`config.mk`:
```
export PLATFORM = ihp-sg13g2
export DESIGN_NAME = alu_issue_queue
export DESIGN_NICKNAME = d
export VERILOG_FILES = /design/src/rtl/alu_issue_queue.sv
export SDC_FILE = /design/constraint.sdc
export NUM_CORES = 1
export LEC_CHECK = 0
export BUFFER_PORTS_ARGS = -buffer_cell sg13g2_buf_4
export CAP_MARGIN = 20
export CORE_ASPECT_RATIO = 1.4
export CORE_MARGIN = 25
export CORE_UTILIZATION = 40
export DETAILED_ROUTE_END_ITERATION = 8
export GPL_TIMING_DRIVEN = 0
export SETUP_SLACK_MARGIN = 0.1
export SLEW_MARGIN = 30
export SYNTH_ARGS = -nofsm -noshare
export SYNTH_HDL_FRONTEND = slang
export SYNTH_SLANG_ARGS = --single-unit
```
`constraint.sdc`:
```
create_clock -name clk -period 1.5 [get_ports clk]
set_input_delay 0.075 -clock clk [delete_from_list [all_inputs] [get_ports clk]]
set_output_delay 0.075 -clock clk [all_outputs]
set_load 0.02 [all_outputs]
```
`src/rtl/alu_issue_queue.sv`:
```
// alu_issue_queue: out-of-order issue queue feeding the ALU execute stage.
// Holds up to DEPTH renamed uops, wakes source operands from the two ALU
// bypass buses and selects one ready uop per cycle.
// Optional feature macro: ALU_IQ_AGE_SELECT_EN. When it is defined, an age
// matrix makes select pick the oldest ready entry. Otherwise select picks
// the lowest-index ready entry.

package alu_iq_pkg;

    localparam int PRF_W = 6;

    // Renamed ALU micro-op. pdst, alu_op and rob_idx are payload that the
    // queue carries through unchanged.
    typedef struct packed {
        logic             valid;
        logic             op0re;
        logic             op1re;
        logic [PRF_W-1:0] op0PAddr;
        logic [PRF_W-1:0] op1PAddr;
        logic [PRF_W-1:0] pdst;
        logic [3:0]       alu_op;
        logic [6:0]       rob_idx;
    } UOPBundle;

    // Writeback broadcast from one ALU pipe.
    typedef struct packed {
        logic             wen;
        logic [PRF_W-1:0] wrNum;
    } BypassInfo;

endpackage

module alu_issue_queue
    import alu_iq_pkg::*;
#(
    parameter int DEPTH = 8,
    parameter int PRF_W = alu_iq_pkg::PRF_W
) (
    input  logic                       clk,
    input  logic                       rst,
    input  logic                       flush,
    input  logic                       enq_valid,
    input  UOPBundle                   enq_uop,
    input  logic                       enq_rdy0,
    input  logic                       enq_rdy1,
    output logic                       enq_ready,
    input  BypassInfo                  bypass_alu0,
    input  BypassInfo                  bypass_alu1,
    output logic                       iss_valid,
    output UOPBundle                   iss_uop,
    input  logic                       iss_ready,
    output logic [$clog2(DEPTH+1)-1:0] count
);

    localparam int CNT_W = $clog2(DEPTH + 1);
    localparam int IDX_W = $clog2(DEPTH);

    logic [DEPTH-1:0] vld;
    logic [DEPTH-1:0] r0;
    logic [DEPTH-1:0] r1;
    UOPBundle         uop_q [DEPTH];

    logic [DEPTH-1:0] cand;
    logic [IDX_W-1:0] sel_idx;
    logic [IDX_W-1:0] free_idx;
    logic [CNT_W-1:0] occ;
    logic             enq_fire;
    logic             alloc;
    logic             issue_fire;
    logic             alloc_r0;
    logic             alloc_r1;

    // True when either bypass bus is broadcasting the given tag this cycle.
    // Tag 0 is an ordinary tag.
    function automatic logic tag_hit(input logic [PRF_W-1:0] tag,
                                     input BypassInfo b0,
                                     input BypassInfo b1);
        return (b0.wen && (b0.wrNum == tag)) || (b1.wen && (b1.wrNum == tag));
    endfunction

    // An entry is a candidate when it is valid and both operands are ready.
    // An operand counts as ready when it is unused or its r bit is set.
    always_comb begin
        for (int i = 0; i < DEPTH; i++) begin
            cand[i] = vld[i]
                   && (!uop_q[i].op0re || r0[i])
                   && (!uop_q[i].op1re || r1[i]);
        end
    end

    // Occupancy count and lowest-index free slot.
    // NOTE: combinational blocks use blocking '=' and assign every output a
    // default first, so no latches are inferred.
    always_comb begin
        occ      = '0;
        free_idx = '0;
        for (int i = DEPTH - 1; i >= 0; i--) begin
            if (!vld[i]) free_idx = IDX_W'(i);
            occ = occ + CNT_W'(vld[i]);
        end
    end

`ifdef ALU_IQ_AGE_SELECT_EN
    // older_than[i][j] is set when entry j was allocated before entry i.
    logic [DEPTH-1:0] older_than [DEPTH];
    logic [DEPTH-1:0] oldest;

    // Oldest ready entry: a candidate that no older entry is also a candidate for.
    always_comb begin
        sel_idx = '0;
        for (int i = DEPTH - 1; i >= 0; i--) begin
            oldest[i] = cand[i] && !(|(cand & older_than[i]));
            if (oldest[i]) sel_idx = IDX_W'(i);
        end
    end

    // Age matrix update. A new entry is younger than every valid entry.
    // Its column is cleared so that stale bits left by a previous occupant
    // cannot survive.
    always_ff @(posedge clk) begin
        if (rst) begin
            for (int i = 0; i < DEPTH; i++) older_than[i] <= '0;
        end else if (alloc) begin
            for (int i = 0; i < DEPTH; i++) older_than[i][free_idx] <= 1'b0;
            older_than[free_idx] <= vld;
        end
    end
`else
    // Lowest-index ready entry.
    always_comb begin
        sel_idx = '0;
        for (int i = DEPTH - 1; i >= 0; i--) begin
            if (cand[i]) sel_idx = IDX_W'(i);
        end
    end
`endif

    assign iss_valid  = |cand;
    assign iss_uop    = uop_q[sel_idx];
    assign count      = occ;
    assign enq_ready  = (occ < CNT_W'(DEPTH));
    assign enq_fire   = enq_valid && enq_ready && !flush;
    assign alloc      = enq_fire && enq_uop.valid;
    assign issue_fire = iss_valid && iss_ready;
    assign alloc_r0   = enq_rdy0 || !enq_uop.op0re
                     || tag_hit(enq_uop.op0PAddr, bypass_alu0, bypass_alu1);
    assign alloc_r1   = enq_rdy1 || !enq_uop.op1re
                     || tag_hit(enq_uop.op1PAddr, bypass_alu0, bypass_alu1);

    // Entry control: flush/reset, operand wakeup, issue free, allocate.
    // NOTE: r0/r1 are not reset. They are only read while vld is set, and
    // allocation always writes them, so only vld needs a reset value.
    always_ff @(posedge clk) begin
        if (rst || flush) begin
            vld <= '0;
        end else begin
            for (int i = 0; i < DEPTH; i++) begin
                if (vld[i] && tag_hit(uop_q[i].op0PAddr, bypass_alu0, bypass_alu1))
                    r0[i] <= 1'b1;
                if (vld[i] && tag_hit(uop_q[i].op1PAddr, bypass_alu0, bypass_alu1))
                    r1[i] <= 1'b1;
            end
            if (issue_fire) vld[sel_idx] <= 1'b0;
            if (alloc) begin
                vld[free_idx] <= 1'b1;
                r0[free_idx]  <= alloc_r0;
                r1[free_idx]  <= alloc_r1;
            end
        end
    end

    // Payload storage. It has no reset because contents of invalid slots
    // are never observed.
    always_ff @(posedge clk) begin
        if (alloc) uop_q[free_idx] <= enq_uop;
    end

endmodule

```
* Word-level counts from Yosys, hierarchy flattened
Memory sizes are Yosys's and may differ from the RTL's. Index checks and enable logic that the tools add are counted.
Storage, ports and cells: flip-flop bits (word level) 24, bits in latches 0, memory bits (writable) 256, memory bits (read-only) 0, word-level logic and storage cells 249, memories kept 1
Cells by class: add/sub/neg operators 7, $mul 0, divide/modulo/power cells 0, $lt $le $gt $ge 5, equal/unequal tests 36, shifts and indexed selects 0, multiplexer cells 61, bitwise operators 3, reduce and logical (&&, ||, !) cells 133
Memory list:
- uop_q | depth 8, bits a word 32, read ports 9, clocked after memory_dff 0, wr ports 1, RTL line 61 | UOPBundle uop_q [DEPTH];
Operators by type and width (number):
- $eq A6 B6 Y1 | 36
- $logic_and A1 B1 Y1 | 74
- $mux W3 | 16
- $mux W8 | 5
- $logic_or A1 B1 Y1 | 39
- $mux W1 | 36
- $logic_not A1 Y1 | 19
- $add A4 B1 Y4 | 4
- $bwmux W8 | 2
- $and A8 B8 Y8 | 1
- $lt A3 B4 Y1 const B | 2
- $not A8 Y8 | 1
- $or A8 B8 Y8 | 1
- $reduce_or A8 Y1 | 1
- $demux W1 S3 | 2
- $ge A3 B1 Y1 const B | 2
- $add A3 B1 Y4 | 1
- $lt A4 B4 Y1 const B | 1
- $add A2 B1 Y3 | 1
- $add A1 B1 Y2 | 1

* Longest topological paths before layout
Gate-level depths: netlist of the first run.
word-level depth 22, gate-level depth with buffers 10, mapped depth without buffers 6

* Worst setup path after synthesis of the first run
Ideal clock, no wire load.
kind register to output, start point register r1[7], end point output iss_uop[3] (netlist name), data arrival time 1213 ps, slack 212 ps, stages on the path, launching flop included 11, cell sequence dfrbpq_1 nand2b_1 and3_1 a221oi_1 buf_2 o21ai_1 buf_4 buf_16 buf_8 a21o_1 nand4_1
RTL lines:
- start, declared | RTL line 60 | logic [DEPTH-1:0] r1;
- start signal, assigned by index | RTL line 167 | r1[free_idx] <= alloc_r1;
- end, declared | RTL line 50 | output UOPBundle iss_uop,

==> impl_metrics.env, run 1 <==
export IMPL_p_sw_frac=0.186
export IMPL_path_max_fanout=8
export IMPL_drc=0
export IMPL_comb_power_share=0.089
export IMPL_nNetsFinal=2644
export IMPL_reg2reg_to="uop_q[5][28]"
export IMPL_crit_end="iss_uop[23]"
export IMPL_wirelength_um=101000
export IMPL_insertedDiodeCount=0
export IMPL_gp_congestion=0.519
export IMPL_rr_worst_depth=14
export IMPL_drv_slew=0
export IMPL_drive_gt1_frac=0.194
export IMPL_rsz0062_at_grt="true"
export IMPL_crit_path_start="r0[3]"
export IMPL_n_fill_cell=4137
export IMPL_cap_viol_max_count=0
export IMPL_grt_antenna_before_repair=0
export IMPL_power_internal_mw=15.7
export IMPL_area_growth_pct=35.7
export IMPL_wl_metal2_um=49200
export IMPL_syn_inst=1943
export IMPL_route_metal3_wl_um=39300
export IMPL_cts_made_buffers=44
export IMPL_clk_latency_ns=0.28
export IMPL_status="finished, violations left"
export IMPL_grt_overflow=0
export IMPL_dr_wl_metal4_um=12500
export IMPL_worstSetupStartpointType="flop"
export IMPL_viasPerCell=6.78
export IMPL_mostFrequentLayoutCells="tiehi, dfrbpq_1, o21ai_1"
export IMPL_max_vdd_ir_drop_mv=12.9
export IMPL_grt_max_degree=9
export IMPL_finalClockSkew_ns=0.00955
export IMPL_cts_root_buf="buf_16"
export IMPL_p_per_area_nw_per_um2=443
export IMPL_r2r_setup_slack_ns=-0.15
export IMPL_ys_seq_area_frac=0.427
export IMPL_dieWidth_um=290
export IMPL_drt_iter0_markers=1848
export IMPL_ioPinCount=91
export IMPL_dr_total_vias=17600
export IMPL_slew_headroom=0.853
export IMPL_die_h_um=385
export IMPL_cts_tree="built"
export IMPL_ant_nets=0
export IMPL_clock_sinks=280
export IMPL_htreeDepth=3
export IMPL_synthFlopType="dfrbpq_1"
export IMPL_p_sw_mw=3.59
export IMPL_critical_path_endpoint_type="output port"
export IMPL_grt_usage=0.115
export IMPL_timing_hold_ws_ns=0.0392
export IMPL_portBuffers=44
export IMPL_finalHoldViolations=0
export IMPL_synthesis_area_sq_um=32100
export IMPL_cts_buffer_depth=3
export IMPL_critPathRequiredTime_ns=1.42
export IMPL_total_power_mw=19.3
export IMPL_synth_warnings=1
export IMPL_leakagePower_nw=2660
export IMPL_ys_types=36
export IMPL_hpwl_um=76300
export IMPL_violations="negative setup slack"
export IMPL_min_path_cells=3
export IMPL_ys_seq_elements=280
export IMPL_wire_per_inst_um=39.0
export IMPL_r2r_start="vld[5]"
export IMPL_clkPwrFrac=0.375
export IMPL_layout_commonest_cell="tiehi"
export IMPL_clkTransAtPathRegs_ns=0.03
export IMPL_grt_first_pass_wirelength_um=142000
export IMPL_start_util=0.404
export IMPL_critPathKind="flop to output port"
export IMPL_dieArea_sq_um=112000
export IMPL_tightest_slew_ns=0.368
export IMPL_grt_pass1_vias=16700
export IMPL_seq_power_share=0.536
export IMPL_hp_class="input pin to flop"
export IMPL_setup_tns_ns=-21.33
export IMPL_drv_fanout=0
export IMPL_max_freq_mhz=508
export IMPL_rows=88
export IMPL_taps=0
export IMPL_fin_ws_ns=-0.468
export IMPL_setup_viol=151
export IMPL_avgSynthCellArea_sq_um=16.5
export IMPL_finalCritPeriodShare=1.31
export IMPL_layout_min_cycle_time_ns=1.97
export IMPL_cp_arrival_ns=1.89
export IMPL_drtPass1Iterations=5
export IMPL_core_region_area_sq_um=79500
## power groups by stage
| stage | sequential, mW | combinational [mW] | clock, mW |
|---|---|---|---|
| 2_1_floorplan | 10.4 | 1.00 | 0 |
| 3_3_place_gp | 10.4 | 1.49 | 0 |
| 3_5_place_dp | 10.4 | 1.58 | 0 |
| 4_1_cts | 10.3 | 1.68 | 7.20 |
| 5_1_grt | 10.4 | 1.87 | 7.49 |
| 6_report | 10.4 | 1.72 | 7.24 |
## metal layers
metal / up-vias / share of wire / track usage
Metal5: - / 0.0011 / 0
Metal3: 1278 / 0.39 / 0.160
Metal2: 8373 / 0.49 / 0.297
Metal1: 7898 / - / -
Metal4: 27 / 0.12 / 0.0200
## synthesized netlist by cell type (4+ instances only)
master,n,area (sq um)
a21o_1,46,584
a21oi_1,20,181
a221oi_1,6,87.1
a22oi_1,12,130
and2_1,6,54.4
and3_1,5,63.5
and4_1,12,174
buf_1,115,835
buf_16,4,181
buf_2,79,717
buf_4,46,668
buf_8,28,660
dfrbpq_1,280,13700
inv_1,122,664
mux2_1,156,2830
nand2_1,108,784
nand2b_1,20,181
nand3_1,107,971
nand4_1,104,1130
nor2_1,39,283
nor2b_1,7,63.5
nor3_1,66,599
nor4_1,95,1030
o21ai_1,185,1680
or2_1,8,72.6
or3_1,33,419
xnor2_1,139,2020
xor2_1,85,1230
## sequential cells by signal (all words and copies together), names as in the netlist
register  cells
uop_q       256
r0            8
r1            8
vld           8
## worst min-delay path by stage
stage / start / to / slack [ns]
4_1_cts: enq_uop[28] / uop_q[7][28] / 0.002
3_3_place_gp: r0[4] / r0[4] / 0.27
5_1_grt: enq_uop[29] / uop_q[7][29] / 0.004
6_report: enq_uop[21] / uop_q[3][21] / 0.04
2_1_floorplan: rst / vld[4] / 0.24
3_5_place_dp: uop_q[5][31] / uop_q[5][31] / 0.28
## layout make-up
cell class                 instances  area, sq um  share of cell area
multi-input combinational       1268        15000               0.344
sequential                       280        13700               0.315
timing repair buffer             323         6000               0.137
buffer                           272         3970              0.0909
clock buffer                      49         2220              0.0509
tie                              280         2030              0.0466
inverter                         122          664              0.0152
## stage by stage
stage / util / worst slack, ns / area [sq um] / cells
final: 0.549 / -0.468 / 43600 / 2594
after global routing: 0.549 / -0.646 / 43600 / 2594
after CTS: 0.539 / -0.494 / 42900 / 2576
after detailed placement: 0.453 / -0.968 / 36100 / 2437
after global placement: 0.438 / -0.293 / 34800 / 2266
after floorplan: - / 0.212 / 34200 / 2222
## critical path, cell delays in order, from the launching register on
cell and delay (ns):
dfrbpq_1 0.18, nand2b_1 0.09, and3_1 0.18, a221oi_1 0.06, buf_2 0.11, o21ai_1 0.11, buf_4 0.13, buf_1 0.08
buf_2 0.08, buf_8 0.08, buf_16 0.07, a21o_1 0.10, nand4_1 0.18, buf_4 0.15
## kinds of logic after synthesis
group / count (synthesis) / share of synthesized area
and+or+nand+nor: 619 / 0.185
buffers and inverters: 394 / 0.116
DFF: 280 / 0.427
AOI/OAI and AO/OA: 269 / 0.0828
xor gates and xnor gates: 224 / 0.101
muxes: 156 / 0.0880
other: 1 / 0.000226
## repair_timing
item,CTS,global route
endpoints found under the setup margin,304,301
hold buffers,12,2
pin swaps,93,30
gates resized for setup,502,53
endpoints found under the hold margin,20,1
setup buffers,78,16
(Power assumes the default switching activity.)
==> run 2: changes to the inputs <==
--- a/config.mk
+++ b/config.mk
@@ -7,11 +7,14 @@
 export LEC_CHECK = 0
 export BUFFER_PORTS_ARGS = -buffer_cell sg13g2_buf_4
 export CAP_MARGIN = 20
+export CELL_PAD_IN_SITES_DETAIL_PLACEMENT = 1
+export CELL_PAD_IN_SITES_GLOBAL_PLACEMENT = 1
 export CORE_ASPECT_RATIO = 1.4
 export CORE_MARGIN = 25
 export CORE_UTILIZATION = 40
 export DETAILED_ROUTE_END_ITERATION = 8
 export GPL_TIMING_DRIVEN = 0
+export PLACE_DENSITY_LB_ADDON = 0.1
 export SETUP_SLACK_MARGIN = 0.1
 export SLEW_MARGIN = 30
 export SYNTH_ARGS = -nofsm -noshare
==> run 2 against run 1 <==
Effect of this change:
- the run still ends with negative setup slack unresolved
- final cell count is 1.7% higher
- routed wire length rose by 13%
- critical path depth unchanged
- combinational power is 5% higher
- clock-buffer cell count unchanged
- global-route usage increased by 1.1 points
- worst hold slack about the same
- first-iteration DRC count down 23%
- register-to-register slack got worse by 0.22 ns
- sequential power barely moved
==> impl_metrics.env, run 2 (same netlist as run 1, synthesis figures left out) <==
export IMPL_status="finished, violations left"
export IMPL_violations="negative setup slack"
export IMPL_worstSetupStartpointType="flop"
export IMPL_largest_reg_flops=256
export IMPL_grt_pass1_vias=16700
export IMPL_cap_viol_max_count=0
export IMPL_wire_per_inst_um=43.3
export IMPL_mostFrequentLayoutCells="tiehi, dfrbpq_1, buf_1"
export IMPL_critical_path_endpoint_type="output port"
export IMPL_clkTransAtPathRegs_ns=0.03
export IMPL_critPathRequiredTime_ns=1.42
export IMPL_ioPinCount=91
export IMPL_taps=0
export IMPL_dr_total_vias=17500
export IMPL_grt_first_pass_wirelength_um=152000
export IMPL_drt_iter0_markers=1432
export IMPL_path_cells="nand2b_1 -> and3_1 -> a221oi_1 -> buf_2 -> o21ai_1 -> buf_4 -> buf_16 -> buf_16 -> buf_1 -> buf_8 -> a21o_1 -> nand4_1 -> buf_4"
export IMPL_ant_nets=0
export IMPL_area_growth_pct=40.7
export IMPL_hp_class="input pin to flop"
export IMPL_start_util=0.404
export IMPL_total_power_mw=19.4
export IMPL_cts_tree="built"
export IMPL_post_route_util=0.569
export IMPL_max_stage_delay_ns=0.26
export IMPL_path_max_fanout=6
export IMPL_gp_congestion=0.500
export IMPL_fin_ws_ns=-0.644
export IMPL_dieWidth_um=290
export IMPL_leakagePower_nw=2320
export IMPL_grt_antenna_before_repair=0
export IMPL_max_vdd_ir_drop_mv=13.5
export IMPL_insertedDiodeCount=0
export IMPL_nNetsFinal=2687
export IMPL_r2r_start="vld[6]"
export IMPL_dieArea_sq_um=112000
export IMPL_htreeDepth=3
export IMPL_grt_usage=0.126
export IMPL_cts_root_buf="buf_16"
export IMPL_rows=88
export IMPL_reg2reg_to="uop_q[5][2]"
export IMPL_min_path_cells=2
export IMPL_rr_worst_depth=14
export IMPL_tightest_slew_ns=0.362
export IMPL_largest_register="uop_q"
export IMPL_cts_made_buffers=44
export IMPL_p_per_area_nw_per_um2=430
export IMPL_finalHoldViolations=0
export IMPL_clk_latency_ns=0.28
export IMPL_drc=0
export IMPL_drv_fanout=0
export IMPL_max_freq_mhz=466
export IMPL_portBuffers=44
export IMPL_worstHoldStart="enq_uop[20]"
export IMPL_finalCritPeriodShare=1.43
export IMPL_critPathKind="flop to output port"
export IMPL_drv_slew=0
export IMPL_layout_commonest_cell="tiehi"
export IMPL_core_region_area_sq_um=79500
export IMPL_layout_min_cycle_time_ns=2.14
export IMPL_cp_arrival_ns=2.07
export IMPL_grt_overflow=0
export IMPL_wirelength_um=114000
export IMPL_cts_buffer_depth=3
export IMPL_rsz0062_at_grt="true"
export IMPL_slew_headroom=0.856
export IMPL_min_to="uop_q[4][20]"
export IMPL_r2r_setup_slack_ns=-0.37
export IMPL_drive_gt1_frac=0.223
export IMPL_setup_viol=176
export IMPL_cpMaxStageDelayCell="nand4_1"
export IMPL_die_h_um=385
export IMPL_hpwl_um=85000
export IMPL_grt_max_degree=9
export IMPL_viasPerCell=6.65
export IMPL_finalClockSkew_ns=0.00811
export IMPL_drtPass1Iterations=5
export IMPL_clock_sinks=280
run 2: worst max path at each step:
stage	startpoint	cells past startpoint	endpoint
6_report	r0[7]	13	iss_uop[0]
5_1_grt	r0[7]	13	iss_uop[1]
4_1_cts	r1[6]	13	iss_uop[13]
3_5_place_dp	r0[2]	14	iss_uop[13]
3_3_place_gp	vld[7]	9	iss_uop[17]
2_1_floorplan	r1[7]	10	iss_uop[3]
run 2: through the flow:
stage	instance area [sq um]	setup WS [ns]	hold slack (ns)	std cells	setup TNS, ns
2_1_floorplan	34200	0.212	0.239	2222	0
3_3_place_gp	34800	-0.394	0.272	2266	-5.52
3_5_place_dp	36100	-1.16	0.274	2437	-156.68
4_1_cts	42600	-0.534	0.000172	2578	-17.01
5_1_grt	45200	-0.755	0.0193	2637	-57.66
6_report	45200	-0.644	0.0388	2637	-44.61
run 2: timing repair:
| item | in CTS | in global routing |
|---|---|---|
| endpoints found under the setup margin | 308 | 288 |
| pin swaps | 88 | 75 |
| setup buffers | 80 | 59 |
| resized for setup | 467 | 232 |
| endpoints found under the hold margin | 16 | 0 |
| hold buffers | 12 | 0 |
run 2: routing by layer:
layer   track usage  routed length, um
Metal2        0.334              62200
Metal3        0.173              43600
Metal4       0.0132               8280
Metal5            0                 76
run 2: where the power goes:
| part | internal, mW | switching, mW |
|---|---|---|
| clock network | 4.75 | 2.52 |
| registers | 10.2 | 0.112 |
| logic | 0.754 | 1.06 |
run 2: final cells by class:
| class | instances | area, sq um |
|---|---|---|
| fillers | 4962 | 34300 |
| plain buffers | 272 | 4450 |
| flip-flops and latches | 280 | 13700 |
| multi-input cells | 1268 | 15300 |
| clock buffers | 49 | 2220 |
| tie cells | 280 | 2030 |
| repair buffers | 366 | 6800 |
| inverters | 122 | 664 |
run 2: critical path: cells and delay by family, from the launching register on:
| kind | cells | cell delay, ns |
|---|---|---|
| buf+inv | 7 | 0.74 |
| simple gates | 3 | 0.54 |
| compound gates | 3 | 0.33 |
| flops | 1 | 0.18 |
==> run 3: changes to the inputs <==
--- a/config.mk
+++ b/config.mk
@@ -7,14 +7,11 @@
 export LEC_CHECK = 0
 export BUFFER_PORTS_ARGS = -buffer_cell sg13g2_buf_4
 export CAP_MARGIN = 20
-export CELL_PAD_IN_SITES_DETAIL_PLACEMENT = 1
-export CELL_PAD_IN_SITES_GLOBAL_PLACEMENT = 1
 export CORE_ASPECT_RATIO = 1.4
 export CORE_MARGIN = 25
 export CORE_UTILIZATION = 40
 export DETAILED_ROUTE_END_ITERATION = 8
 export GPL_TIMING_DRIVEN = 0
-export PLACE_DENSITY_LB_ADDON = 0.1
 export SETUP_SLACK_MARGIN = 0.1
 export SLEW_MARGIN = 30
 export SYNTH_ARGS = -nofsm -noshare
==> constraint.sdc (replaced) <==
create_clock -name clk -period 1.5 [get_ports clk]
set_input_delay 0.225 -clock clk [delete_from_list [all_inputs] [get_ports clk]]
set_output_delay 0.225 -clock clk [all_outputs]
set_load 0.02 [all_outputs]
==> run 3 against run 2 <==
Effect of this change:
- the run still ends with negative setup slack unresolved
- final cell count is 2.2% lower
- sequential cell count did not move
- clock-buffer cell count did not move
- total power fell by 0.46%
- critical path depth increased by 1
- global-route usage is 1.2 points lower
- critical endpoint is now iss_uop[11]
==> impl_metrics.env, run 3 (same netlist as run 1, synthesis figures left out) <==
export IMPL_status="finished, violations left"
export IMPL_violations="negative setup slack"
export IMPL_drv_fanout=0
export IMPL_drtPass1Iterations=5
export IMPL_wire_per_inst_um=38.8
export IMPL_hpwl_um=76100
export IMPL_cts_buffer_depth=3
export IMPL_nNetsFinal=2630
export IMPL_drc=0
export IMPL_slew_headroom=0.822
export IMPL_drt_iter0_markers=1557
export IMPL_drive_gt1_frac=0.207
export IMPL_setup_tns_ns=-30.51
export IMPL_layout_commonest_cell="tiehi"
export IMPL_htreeDepth=3
export IMPL_dieWidth_um=290
export IMPL_leakagePower_nw=2650
export IMPL_hp_class="input pin to flop"
export IMPL_fin_ws_ns=-0.638
export IMPL_max_freq_mhz=468
export IMPL_max_vdd_ir_drop_mv=10.1
export IMPL_crit_path_start="r0[2]"
export IMPL_r2r_setup_slack_ns=-0.22
export IMPL_clkTransAtPathRegs_ns=0.03
export IMPL_grt_pass1_vias=16500
export IMPL_rows=88
export IMPL_portBuffers=44
export IMPL_wirelength_um=100000
export IMPL_gp_congestion=0.508
export IMPL_crit_end="iss_uop[11]"
export IMPL_largest_register="uop_q"
export IMPL_grt_first_pass_wirelength_um=140000
export IMPL_grt_max_degree=9
export IMPL_rr_worst_depth=14
export IMPL_clock_sinks=280
export IMPL_taps=0
export IMPL_finalClockSkew_ns=0.0110
export IMPL_ant_nets=0
export IMPL_grt_overflow=0
export IMPL_viasPerCell=6.73
export IMPL_insertedDiodeCount=0
export IMPL_cap_viol_max_count=0
export IMPL_start_util=0.404
export IMPL_reg2reg_to="uop_q[5][16]"
export IMPL_path_max_fanout=6
export IMPL_final_cell_area_sq_um=43500
export IMPL_mostFrequentLayoutCells="tiehi, dfrbpq_1, o21ai_1"
export IMPL_grt_antenna_before_repair=0
export IMPL_tightest_slew_ns=0.447
export IMPL_cts_tree="built"
export IMPL_die_h_um=385
export IMPL_cts_made_buffers=44
export IMPL_drv_slew=0
export IMPL_critPathRequiredTime_ns=1.27
export IMPL_area_growth_pct=35.5
export IMPL_p_per_area_nw_per_um2=444
export IMPL_finalCritPeriodShare=1.43
export IMPL_cts_root_buf="buf_16"
export IMPL_critical_path_endpoint_type="output port"
export IMPL_cp_arrival_ns=1.91
export IMPL_dr_total_vias=17400
export IMPL_cts_hold_buf=0
export IMPL_rsz0062_at_grt="true"
export IMPL_ioPinCount=91
export IMPL_critPathKind="flop to output port"
export IMPL_finalHoldViolations=0
export IMPL_largest_reg_flops=256
export IMPL_dieArea_sq_um=112000
export IMPL_worstSetupStartpointType="flop"
export IMPL_grt_usage=0.113
export IMPL_layout_min_cycle_time_ns=2.14
export IMPL_core_region_area_sq_um=79500
export IMPL_r2r_start="vld[6]"
export IMPL_post_dp_cell_area_sq_um=36100
export IMPL_clk_latency_ns=0.28
export IMPL_setup_viol=150
run 3: cell types whose count changed in the layout (fill, tap and decap cells not counted), moves of 7 or more:
cell           previous run  this run
dfrbpq_2                  5        12
nor4_1                   58        69
dlygate4sd3_1            12         0
buf_1                   196       168
buf_2                   108       117
dfrbpq_1                275       268
nor4_2                   38        27
buf_16                  144       119
nand2_1                  71        98
nand2_2                  39        12
run 3: cell type report:
cell class                 count  area (sq um)
tie                          280          2030
inverter                     122           664
sequential                   280         13700
clock buffer                  49          2220
multi-input combinational   1268         15100
timing repair buffer         309          5670
buffer                       272          4120
fill                        4168         36000
run 3: repair_timing:
| item | in CTS | in global routing |
|---|---|---|
| pin swaps | 71 | 52 |
| setup buffers | 55 | 39 |
| gates resized for setup | 449 | 163 |
| setup endpoints to repair | 304 | 277 |
run 3: metrics by stage:
step,total power [mW],utilization,cells,setup slack (ns),hold WS [ns]
5_1_grt,19.8,0.548,2580,-0.835,0.111
2_1_floorplan,11.4,-,2222,0.0831,0.260
3_3_place_gp,11.9,0.438,2266,-0.399,0.273
4_1_cts,19.2,0.525,2541,-0.644,0.120
6_report,19.4,0.548,2580,-0.638,0.155
3_5_place_dp,12.0,0.454,2437,-1.20,0.275
run 3: where the power goes:
| group | total [mW] | switching [mW] | internal [mW] |
|---|---|---|---|
| Clock | 7.26 | 2.51 | 4.75 |
| Sequential | 10.4 | 0.108 | 10.2 |
| Combinational | 1.74 | 1.01 | 0.734 |
| Total | 19.4 | 3.62 | 15.7 |
run 3: critical path: stages (launching register included):
cell      delay [ns]
dfrbpq_2        0.18
nand2b_2        0.12
nand3_1         0.06
buf_4           0.11
buf_16          0.08
o21ai_1         0.08
o21ai_1         0.12
buf_4           0.12
buf_16          0.07
buf_16          0.08
buf_16          0.07
buf_16          0.07
a21o_1          0.11
nand4_1         0.22
buf_4           0.15
run 3: worst min path at each step:
| stage | from | to | slack [ns] | cells after the start |
|---|---|---|---|---|
| 3_5_place_dp | uop_q[5][31] | uop_q[5][31] | 0.28 | 1 |
| 4_1_cts | enq_uop[19] | uop_q[3][19] | 0.12 | 3 |
| 5_1_grt | enq_uop[24] | uop_q[5][24] | 0.11 | 2 |
| 6_report | enq_uop[19] | uop_q[3][19] | 0.15 | 3 |
| 3_3_place_gp | r1[4] | r1[4] | 0.27 | 2 |
| 2_1_floorplan | uop_q[3][31] | uop_q[3][31] | 0.26 | 2 |
run 3: metal layers:
layer	share of wire	global-route usage	up-vias	wire length [um]
Metal4	0.12	0.0201	26	11600
Metal3	0.38	0.156	1142	38500
Metal2	0.50	0.293	8309	49800
Metal1	-	-	7888	-
Metal5	0.0021	0	-	210
